--- src/rtl/seg_pkg.sv ---
// Shared types and helpers for the multiplexed 7-segment scanner.
package seg_pkg;

  typedef enum logic [1:0] {
    OFF   = 2'd0,
    BLANK = 2'd1,
    SHOW  = 2'd2
  } state_e;

  localparam logic [6:0]  SEG_BLANK = 7'h7F;
  localparam int unsigned MAX_DIG   = 32;

  // All digit selects released (active-low); callers truncate to NUM_DIG.
  function automatic logic [MAX_DIG-1:0] dig_off();
    return '1;
  endfunction

  function automatic int unsigned clog2(input int unsigned v);
    int unsigned r;
    r = 0;
    for (int unsigned i = 0; i < 32; i++) begin
      if ((64'(1) << i) < 64'(v)) r = i + 1;
    end
    return r;
  endfunction

endpackage

--- src/rtl/seg_dec.sv ---
// Hex nibble to active-low 7-segment pattern (gfedcba).
module seg_dec (
  input  logic [3:0] iHex,
  output logic [6:0] oSEG7
);

  always_comb begin
    oSEG7 = 7'h7F;
    unique case (iHex)
      4'h0: oSEG7 = 7'h40;
      4'h1: oSEG7 = 7'h79;
      4'h2: oSEG7 = 7'h24;
      4'h3: oSEG7 = 7'h30;
      4'h4: oSEG7 = 7'h19;
      4'h5: oSEG7 = 7'h12;
      4'h6: oSEG7 = 7'h02;
      4'h7: oSEG7 = 7'h78;
      4'h8: oSEG7 = 7'h00;
      4'h9: oSEG7 = 7'h10;
      4'hA: oSEG7 = 7'h08;
      4'hB: oSEG7 = 7'h03;
      4'hC: oSEG7 = 7'h46;
      4'hD: oSEG7 = 7'h21;
      4'hE: oSEG7 = 7'h06;
      4'hF: oSEG7 = 7'h0E;
      default: oSEG7 = 7'h7F;
    endcase
  end

endmodule

--- src/rtl/seg_scan_ctrl.sv ---
// Time-multiplexed common-anode 7-segment scanner with blanking gap,
// frame-coherent shadow value and leading-zero suppression.
module seg_scan_ctrl
  import seg_pkg::*;
#(
  parameter int unsigned NUM_DIG   = 4,
  parameter int unsigned DIV       = 50000,
  parameter int unsigned BLANK_CYC = 8
) (
  input  logic                   iCLK,
  input  logic                   iRST_N,
  input  logic                   iEn,
  input  logic [4*NUM_DIG-1:0]   iValue,
  input  logic                   iLoad,
  input  logic                   iLzs,
  output logic [NUM_DIG-1:0]     oDigSel,
  output logic [6:0]             oSEG7,
  output logic                   oLoadAck,
  output logic                   oFrame
);

  localparam int unsigned CW = (clog2(DIV) > 0) ? clog2(DIV) : 1;
  localparam int unsigned IW = (clog2(NUM_DIG) > 0) ? clog2(NUM_DIG) : 1;
  localparam int unsigned VW = 4 * NUM_DIG;

  localparam logic [CW-1:0] BLANK_LAST = CW'(BLANK_CYC - 1);
  localparam logic [CW-1:0] SHOW_LAST  = CW'(DIV - BLANK_CYC - 1);
  localparam logic [IW-1:0] IDX_LAST   = IW'(NUM_DIG - 1);

  state_e               state_q, state_d;
  logic [IW-1:0]        idx_q, idx_d;
  logic [CW-1:0]        cnt_q, cnt_d;
  logic [VW-1:0]        hold_q, hold_d;
  logic [VW-1:0]        shadow_q, shadow_d;
  logic                 pending_q, pending_d;
  logic [NUM_DIG-1:0]   dig_sel_q, dig_sel_d;
  logic [6:0]           seg_q, seg_d;
  logic                 load_ack_q, load_ack_d;
  logic                 frame_q, frame_d;

  logic                 upd_point;
  logic [3:0]           dec_hex;
  logic [6:0]           dec_seg;
  logic                 lz_sup;

  seg_dec u_seg_dec (
    .iHex  (dec_hex),
    .oSEG7 (dec_seg)
  );

  always_ff @(posedge iCLK or negedge iRST_N) begin
    if (!iRST_N) begin
      state_q    <= OFF;
      idx_q      <= '0;
      cnt_q      <= '0;
      hold_q     <= '0;
      shadow_q   <= '0;
      pending_q  <= 1'b0;
      dig_sel_q  <= NUM_DIG'(dig_off());
      seg_q      <= SEG_BLANK;
      load_ack_q <= 1'b0;
      frame_q    <= 1'b0;
    end else begin
      state_q    <= state_d;
      idx_q      <= idx_d;
      cnt_q      <= cnt_d;
      hold_q     <= hold_d;
      shadow_q   <= shadow_d;
      pending_q  <= pending_d;
      dig_sel_q  <= dig_sel_d;
      seg_q      <= seg_d;
      load_ack_q <= load_ack_d;
      frame_q    <= frame_d;
    end
  end

  always_comb begin
    state_d = state_q;
    idx_d   = idx_q;
    cnt_d   = cnt_q;
    if (!iEn) begin
      state_d = OFF;
      idx_d   = '0;
      cnt_d   = '0;
    end else begin
      unique case (state_q)
        OFF: begin
          state_d = BLANK;
          idx_d   = '0;
          cnt_d   = '0;
        end
        BLANK: begin
          if (cnt_q == BLANK_LAST) begin
            state_d = SHOW;
            cnt_d   = '0;
          end else begin
            cnt_d = cnt_q + 1'b1;
          end
        end
        SHOW: begin
          if (cnt_q == SHOW_LAST) begin
            state_d = BLANK;
            cnt_d   = '0;
            idx_d   = (idx_q == IDX_LAST) ? '0 : idx_q + 1'b1;
          end else begin
            cnt_d = cnt_q + 1'b1;
          end
        end
        default: begin
          state_d = OFF;
          idx_d   = '0;
          cnt_d   = '0;
        end
      endcase
    end
  end

  // Shadow only moves at a frame boundary or while dark, so a frame never tears.
  always_comb begin
    frame_d    = (state_d == BLANK) && (idx_d == '0) && (state_q != BLANK);
    upd_point  = (state_q == OFF) || frame_d;
    hold_d     = hold_q;
    shadow_d   = shadow_q;
    pending_d  = pending_q;
    load_ack_d = 1'b0;
    if (upd_point) begin
      pending_d = 1'b0;
      if (iLoad) begin
        shadow_d   = iValue;
        load_ack_d = 1'b1;
      end else if (pending_q) begin
        shadow_d   = hold_q;
        load_ack_d = 1'b1;
      end
    end else if (iLoad) begin
      hold_d    = iValue;
      pending_d = 1'b1;
    end
  end

  always_comb begin
    dec_hex = '0;
    lz_sup  = iLzs && (idx_d != '0);
    for (int unsigned k = 0; k < NUM_DIG; k++) begin
      if (idx_d == IW'(k)) dec_hex = shadow_q[4*k +: 4];
      if ((IW'(k) >= idx_d) && (shadow_q[4*k +: 4] != 4'h0)) lz_sup = 1'b0;
    end
  end

  always_comb begin
    dig_sel_d = NUM_DIG'(dig_off());
    seg_d     = SEG_BLANK;
    if (state_d == SHOW) begin
      dig_sel_d[idx_d] = 1'b0;
      seg_d            = lz_sup ? SEG_BLANK : dec_seg;
    end
  end

  assign oDigSel  = dig_sel_q;
  assign oSEG7    = seg_q;
  assign oLoadAck = load_ack_q;
  assign oFrame   = frame_q;

endmodule
--- config.mk ---
export PLATFORM = ihp-sg13g2
export DESIGN_NAME = seg_scan_ctrl
export DESIGN_NICKNAME = d
export VERILOG_FILES = /design/src/rtl/seg_pkg.sv /design/src/rtl/seg_dec.sv /design/src/rtl/seg_scan_ctrl.sv
export SDC_FILE = /design/constraint.sdc
export NUM_CORES = 1
export LEC_CHECK = 0
export BUFFER_PORTS_ARGS = -buffer_cell sg13g2_buf_1
export CAP_MARGIN = 10
export CORE_MARGIN = 24
export CORE_UTILIZATION = 50
export DETAILED_ROUTE_END_ITERATION = 7
export PLACE_DENSITY = 0.72
export SYNTH_ARGS = -nofsm -noshare
export SYNTH_HDL_FRONTEND = slang
export SYNTH_HIERARCHICAL = 1
export SYNTH_SLANG_ARGS = --single-unit
--- constraint.sdc ---
create_clock -name iCLK -period 2.9 [get_ports iCLK]
set_clock_uncertainty 0.05 [all_clocks]
set_input_delay 0.435 -clock iCLK [delete_from_list [all_inputs] [get_ports iCLK]]
set_output_delay 0.435 -clock iCLK [all_outputs]
set_load 0.03 [all_outputs]
==> results of run 1 <==
==> path summary, 6_finish.rpt <==
check	endpoint	startpoint	depth (start not counted)
max in group asynchronous	cnt_q[3]$_DFF_PN0_	iRST_N	4
max	oSEG7[5]$_DFF_PN1_	cnt_q[3]$_DFF_PN0_	13
min in group asynchronous	oSEG7[4]$_DFF_PN1_	iRST_N	1
max reg2reg	oSEG7[5]$_DFF_PN1_	cnt_q[3]$_DFF_PN0_	13
min reg2reg	cnt_q[0]$_DFF_PN0_	cnt_q[0]$_DFF_PN0_	1
min	hold_q[6]$_DFFE_PN0P_	iValue[6]	2
==> where the power goes <==
| part | switching (mW) | internal, mW |
|---|---|---|
| combinational | 0.112 | 0.129 |
| clock | 0.270 | 0.430 |
| sequential | 0.0409 | 1.33 |
==> area by class of cell <==
class | count | area [sq um]
flip-flops and latches | 66 | 3230
clock buffers | 17 | 392
multi-input cells | 252 | 3020
fillers | 734 | 5790
repair buffers | 63 | 457
inverters | 28 | 152
clock inverters | 14 | 76.2
==> routing by layer <==
| metal | global-route usage, % | vias up | share of wire [%] |
|---|---|---|---|
| Metal1 | - | 1452 | - |
| Metal2 | 14.1 | 1248 | 51 |
| Metal3 | 9.40 | 57 | 46 |
| Metal4 | 0.119 | 0 | 2.7 |
| Metal5 | 0 | - | 0 |
==> flip-flops by register name, indices dropped and copies added (netlist names), 2 cells and up <==
name / cells
state_q: 2
cnt_q: 16
shadow_q: 16
hold_q: 16
idx_q: 2
oSEG7: 7
oDigSel: 4
==> cell usage after synthesis (8+ instances only) <==
library cell,number
and2_1,8
buf_1,9
dfrbpq_1,66
inv_1,28
mux2_1,57
nand2_1,13
nand3_1,12
nor2_1,39
nor3_1,11
o21ai_1,22
or3_1,8
xor2_1,10
==> cells by family (layout without fill, tap and decap cells) <==
group                     count (synthesis)  in the layout  synth area share (%)
and+or+nand+nor                         137            137                  19.4
DFF                                      66             66                  48.1
muxes                                    58             58                  15.7
xor gates and xnor gates                 17             17                  3.67
buffers and inverters                    47            122                  7.04
AOI/OAI and AO/OA                        40             40                  6.10
==> worst register-to-register path, stage by stage, from the launching register on <==
cell and delay, ps:
dfrbpq_1 220, nor4_2 230, and4_1 300, mux2_1 200
nor2_1 190, inv_1 90, mux2_1 140, mux2_1 170
buf_1 160, and2_1 120, a22oi_1 80, nand2b_1 90
or3_1 160, o21ai_1 80
==> results.py, run 1 <==
metrics = {
    "routing": {
        "drc": 0,
        "drt_wl_total_mm": 10.6,
        "routedWlPerCell_um": 24.1,
        "routed-wl-metal3_mm": 4.90,
        "first_pass_iters": 4,
        "wl_metal2_mm": 5.42,
        "final_antenna_net_count": 0,
        "drt_iter0_drc": 146,
        "metal4_length_um": 284,
        "dr_total_vias": 2757,
        "viasPerCell": 6.27,
    },
    "outcome": {
        "status": "complete, but fails checks",
        "violations": "max-fanout violations",
    },
    "synthesis": {
        "yosysWarnings": 4,
        "postSynthAreaPerCell_sq_um": 18.4,
        "synthCells": 365,
        "syn_area_sq_um": 6720,
        "synthTopCellsByArea": "dfrbpq_1 48%, mux2_1 15%, nor2_1 4.2%",
        "synth.distinct_cells": 38,
        "synth-seq-cells": 66,
        "synth.top_cell.area_share_pct": 48.1,
        "syn_nets": 386,
        "synth_top_flop_cell": "dfrbpq_1",
        "ys_seq_area_share_pct": 48.1,
        "synth_top_cell_by_area": "dfrbpq_1",
    },
    "sta": {
        "fin_tns_setup_ps": 0,
        "rsz0062_at_grt": "no",
        "max_clock_freq_mhz": 418,
        "hold_viol": 0,
        "layout_setup_ws_ps": 510,
        "finalSetupViolCount": 0,
        "drv_fanout": 1,
        "min_period_ps": 2390,
        "worst_pin_slew_ps": 404,
        "fin_crit_sh_pct": 82.4,
        "relSlewSlack_pct": 83.9,
        "slew_violations": 0,
        "holdWs_ps": 253,
    },
    "cells_and_area": {
        "num_antenna_cells": 0,
        "area_growth_syn_to_layout_pct": 8.99,
        "final_area_sq_um": 7330,
        "final_cells": 440,
        "layout.nets": 449,
        "layout_common_cells": "66 x dfrbpq_1, 63 x buf_1, 57 x mux2_1",
        "utilization_pct": 55.9,
        "drive_above_1_share_pct": 5.91,
        "final_common_cell": "dfrbpq_1",
    },
    "clocking": {
        "cts.sinks": 66,
        "cts_hold_repair.buffers": 0,
        "clockRootBuffer": "buf_4",
        "clkTransAtPathRegs_ps": 30,
        "post-cts-setup-buffers": 0,
        "cts.path.max_buffers": 2,
        "cts_tree": "done",
        "cts_buffers": 17,
        "post_cts_resize_count": 0,
        "cts.htree.levels": 4,
        "insertion_delay_ps": 330,
    },
    "worst_setup_path": {
        "critPathSlowestCell": "and4_1",
        "cp_top_family": "simple AND/OR/NAND/NOR gates",
        "worstPathMaxFanout": 8,
        "worstPathCellList": "nor4_2 -> and4_1 -> mux2_1 -> nor2_1 -> inv_1 -> mux2_1 -> mux2_1 -> buf_1 -> and2_1 -> a22oi_1 -> nand2b_1 -> or3_1 -> o21ai_1",
        "cpPeakStageDelay_ps": 300,
        "cp_data_arrival_time_ps": 2540,
        "crit_path_end_kind": "flip-flop",
        "worstPathBufferInverterCount": 2,
        "rrSetupSlack_ps": 510,
        "cp.required_ps": 3050,
        "cpMostUsedCell": "mux2_1",
        "worst_setup_path_start_kind": "flip-flop",
        "path_class": "flip-flop to flip-flop",
    },
    "floorplanning": {
        "taps": 0,
        "fp.dieW_um": 164,
        "coreArea_sq_um": 13100,
        "dieHeight_um": 164,
        "start_util_pct": 51.3,
        "dieArea_sq_um": 26900,
        "io_pins": 34,
        "num_rows": 30,
    },
    "global_route": {
        "grt_pass1_vias": 2915,
        "grt_antenna_before_repair": 0,
        "track_usage_pct": 5.77,
        "gr-total-overflow": 0,
        "grt_max_degree": 17,
        "grt_pass1_wl_mm": 17.6,
    },
    "power": {
        "totalPowerFinal_mw": 2.31,
        "power.leakage_nw": 396,
        "peakVddDrop_mv": 5.04,
        "power.density_nw_per_um2": 315,
    },
    "placement": {
        "place_inst": 409,
        "dpl.hpwl_mm": 7.98,
        "io_buffers": 33,
        "post-place-ws_ps": 507,
        "dpl_cell_area_sq_um": 6860,
        "routabilityCongestion": 0.465,
    },
    "min_path": {
        "hold_path_class": "primary input to flip-flop",
    },
    "job": {
        "cap_violations": 0,
    },
}
(Power assumes the default switching activity.)
==> inputs of run 2 (changes only) <==
--- a/config.mk
+++ b/config.mk
@@ -5,12 +5,13 @@
 export SDC_FILE = /design/constraint.sdc
 export NUM_CORES = 1
 export LEC_CHECK = 0
+export ABC_AREA = 1
 export BUFFER_PORTS_ARGS = -buffer_cell sg13g2_buf_1
 export CAP_MARGIN = 10
 export CORE_MARGIN = 24
 export CORE_UTILIZATION = 50
 export DETAILED_ROUTE_END_ITERATION = 7
-export PLACE_DENSITY = 0.72
+export PLACE_DENSITY = 0.73
 export SYNTH_ARGS = -nofsm -noshare
 export SYNTH_HDL_FRONTEND = slang
 export SYNTH_HIERARCHICAL = 1
==> constraint.sdc (replaced) <==
create_clock -name iCLK -period 2.45 [get_ports iCLK]
set_clock_uncertainty 0.05 [all_clocks]
set_input_delay 0.3675 -clock iCLK [delete_from_list [all_inputs] [get_ports iCLK]]
set_output_delay 0.3675 -clock iCLK [all_outputs]
set_load 0.03 [all_outputs]
==> run 2 against run 1 <==
Highest routed layer unchanged; utilization grew 3.6 points; count of clock-buffer cells in the layout is the same; worst setup slack worse by 110 ps; the run still ends with max-fanout violations unresolved; final area down 5.2%; synthesized area decreased by 8.7%; critical path type unchanged; sequential power increased by 18%.
==> results.py, run 2 <==
metrics = {
    "outcome": {
        "status": "complete, but fails checks",
        "violations": "max-fanout violations",
    },
    "global_route": {
        "grt_pass1_wl_mm": 17.2,
        "use_metal4_pct": 0.0350,
        "grt_max_degree": 17,
        "grt_antenna_before_repair": 0,
        "grt_pass1_vias": 2970,
        "metal3_usage_pct": 9.04,
        "grt-busiest-layer": "Metal2",
        "track_usage_pct": 5.70,
        "gr-total-overflow": 0,
        "metal2_usage_pct": 14.3,
    },
    "routing": {
        "viasPerCell": 5.78,
        "routedWlPerCell_um": 20.5,
        "final_antenna_net_count": 0,
        "drt_wl_total_mm": 9.86,
        "drc": 0,
        "drt_iter0_drc": 157,
        "first_pass_iters": 4,
        "dr_total_vias": 2772,
    },
    "power": {
        "totalPowerFinal_mw": 2.66,
        "power.density_nw_per_um2": 382,
        "power.leakage_nw": 326,
        "peakVddDrop_mv": 3.53,
    },
    "synthesis": {
        "postSynthAreaPerCell_sq_um": 15.4,
        "synth.distinct_cells": 24,
        "ys_seq_area_share_pct": 52.7,
        "synth_most_common_cell": "nand2_1",
        "syn_nets": 420,
        "synth.top_cell.area_share_pct": 52.7,
        "synth_top_cell_by_area": "dfrbpq_1",
        "syn_area_sq_um": 6140,
        "ys_top_cells_by_count": "100 x nand2_1, 66 x dfrbpq_1, 43 x inv_1",
        "synth.area.mux_share_pct": 4.73,
        "synthTopCellsByArea": "dfrbpq_1 53%, nand2_1 12%, mux2_1 4.7%",
        "synth-seq-cells": 66,
        "synth_comb_area_leader": "simple AND/OR/NAND/NOR gates",
        "synthCells": 399,
        "synth-compound-area-share_pct": 3.45,
        "synth_top_flop_cell": "dfrbpq_1",
        "yosysWarnings": 4,
        "synth_xor_area_share_pct": 0,
        "synth-simple-area-share_pct": 33.0,
    },
    "floorplanning": {
        "dieHeight_um": 159,
        "fp.dieW_um": 159,
        "io_pins": 34,
        "dieArea_sq_um": 25200,
        "coreArea_sq_um": 11700,
        "taps": 0,
        "num_rows": 28,
        "start_util_pct": 52.5,
    },
    "sta": {
        "rsz0062_at_grt": "no",
        "drv_fanout": 1,
        "max_clock_freq_mhz": 489,
        "slew_violations": 0,
        "relSlewSlack_pct": 88.5,
        "min_period_ps": 2050,
        "fin_tns_setup_ps": 0,
        "finalSetupViolCount": 0,
        "hold_viol": 0,
        "fin_crit_sh_pct": 83.5,
        "worst_pin_slew_ps": 288,
    },
    "cells_and_area": {
        "layout_common_cells": "100 x nand2_1, 66 x dfrbpq_1, 58 x buf_1",
        "nFillCells": 639,
        "layout.nets": 489,
        "num_antenna_cells": 0,
        "area_growth_syn_to_layout_pct": 13.2,
        "drive_above_1_share_pct": 11.3,
        "top_regs": "cnt_q x16, hold_q x16, shadow_q x16",
        "final_common_cell": "nand2_1",
    },
    "worst_setup_path": {
        "cpPeakStageDelay_ps": 250,
        "cp_top_family": "simple AND/OR/NAND/NOR gates",
        "worstPathBufferInverterCount": 1,
        "cp.required_ps": 2610,
        "worstPathMaxFanout": 6,
        "cp_data_arrival_time_ps": 2200,
        "worst_setup_path_start_kind": "flip-flop",
        "path_class": "flip-flop to flip-flop",
        "cpMostUsedCell": "nor3_1",
        "worstPathCellList": "nand3_1 -> nor3_1 -> nand4_1 -> nand2b_1 -> nand3_1 -> nor2_1 -> a22oi_1 -> nand2_1 -> inv_4 -> nor3_1 -> nand2_1 -> o21ai_1 -> nor3_1",
        "rrSetupSlack_ps": 400,
        "critPathSlowestCell": "dfrbpq_1",
        "crit_path_end_kind": "flip-flop",
    },
    "placement": {
        "routabilityCongestion": 0.480,
        "io_buffers": 33,
        "dpl.hpwl_mm": 7.56,
    },
    "clocking": {
        "cts.sinks": 66,
        "cts_buffers": 17,
        "clkTransAtPathRegs_ps": 30,
        "cts.htree.levels": 4,
        "cts_tree": "done",
        "cts.path.max_buffers": 2,
        "insertion_delay_ps": 330,
        "cts_hold_repair.buffers": 0,
        "clockRootBuffer": "buf_4",
    },
    "min_path": {
        "hold_path_class": "primary input to flip-flop",
    },
    "job": {
        "cap_violations": 0,
    },
}
run 2: area by class of cell:
cell class / count / area (sq um) / share of cell area, %
Inverter: 49 / 285 / 4.10
Clock buffer: 17 / 392 / 5.64
Clock inverter: 14 / 76.2 / 1.10
Multi-Input combinational cell: 275 / 2530 / 36.4
Sequential cell: 66 / 3230 / 46.5
Timing Repair Buffer: 59 / 435 / 6.27
run 2: final timing paths:
| check | startpoint | to | depth (start not counted) |
|---|---|---|---|
| min in group asynchronous | iRST_N | hold_q[2]$_DFFE_PN0P_ | 1 |
| max in group asynchronous | iRST_N | cnt_q[6]$_DFF_PN0_ | 3 |
| hold / removal | iValue[3] | hold_q[3]$_DFFE_PN0P_ | 3 |
| setup reg to reg | cnt_q[9]$_DFF_PN0_ | oSEG7[2]$_DFF_PN1_ | 13 |
| hold reg to reg | cnt_q[0]$_DFF_PN0_ | cnt_q[0]$_DFF_PN0_ | 1 |
| setup / recovery | cnt_q[9]$_DFF_PN0_ | oSEG7[2]$_DFF_PN1_ | 13 |
run 2: layer usage:
layer / vias up / part of all wire [%] / routed length (um)
Metal1: 1492 / - / -
Metal2: 1240 / 53 / 5240
Metal3: 40 / 45 / 4460
Metal4: 0 / 1.6 / 160
Metal5: - / 0 / 0
run 2: timing repair:
action | in CTS | in global routing
setup buffers | 0 | 2
setup endpoints to repair | 0 | 3
gates resized for setup | 0 | 0
run 2: worst min-delay path, stage by stage:
cell and delay (ps):
buf_1 60, nand2_1 40, nand2_1 40
run 2: cell families (layout without fill, tap and decap cells):
kind of cell    Yosys count  after routing
simple gates            237            237
flops                    66             66
buf+inv                  58            139
compound gates           22             22
mux                      16             16
run 2: stage by stage:
| step | setup slack, ps | std cells | util [%] | hold WS [ps] | area (sq um) |
|---|---|---|---|---|---|
| floorplan | 610 | 399 | - | 208 | 6140 |
| global placement | 376 | 447 | 55.3 | 219 | 6460 |
| detailed placement | 300 | 447 | 55.3 | 229 | 6460 |
| CTS | 281 | 478 | 59.3 | 142 | 6930 |
| global route | 151 | 480 | 59.5 | 148 | 6950 |
| finish | 404 | 480 | 59.5 | 156 | 6950 |
run 2: report_power, final:
part	internal (mW)	switching, mW
clock	0.509	0.311
combinational	0.0961	0.130
sequential	1.57	0.0406
total	2.17	0.481
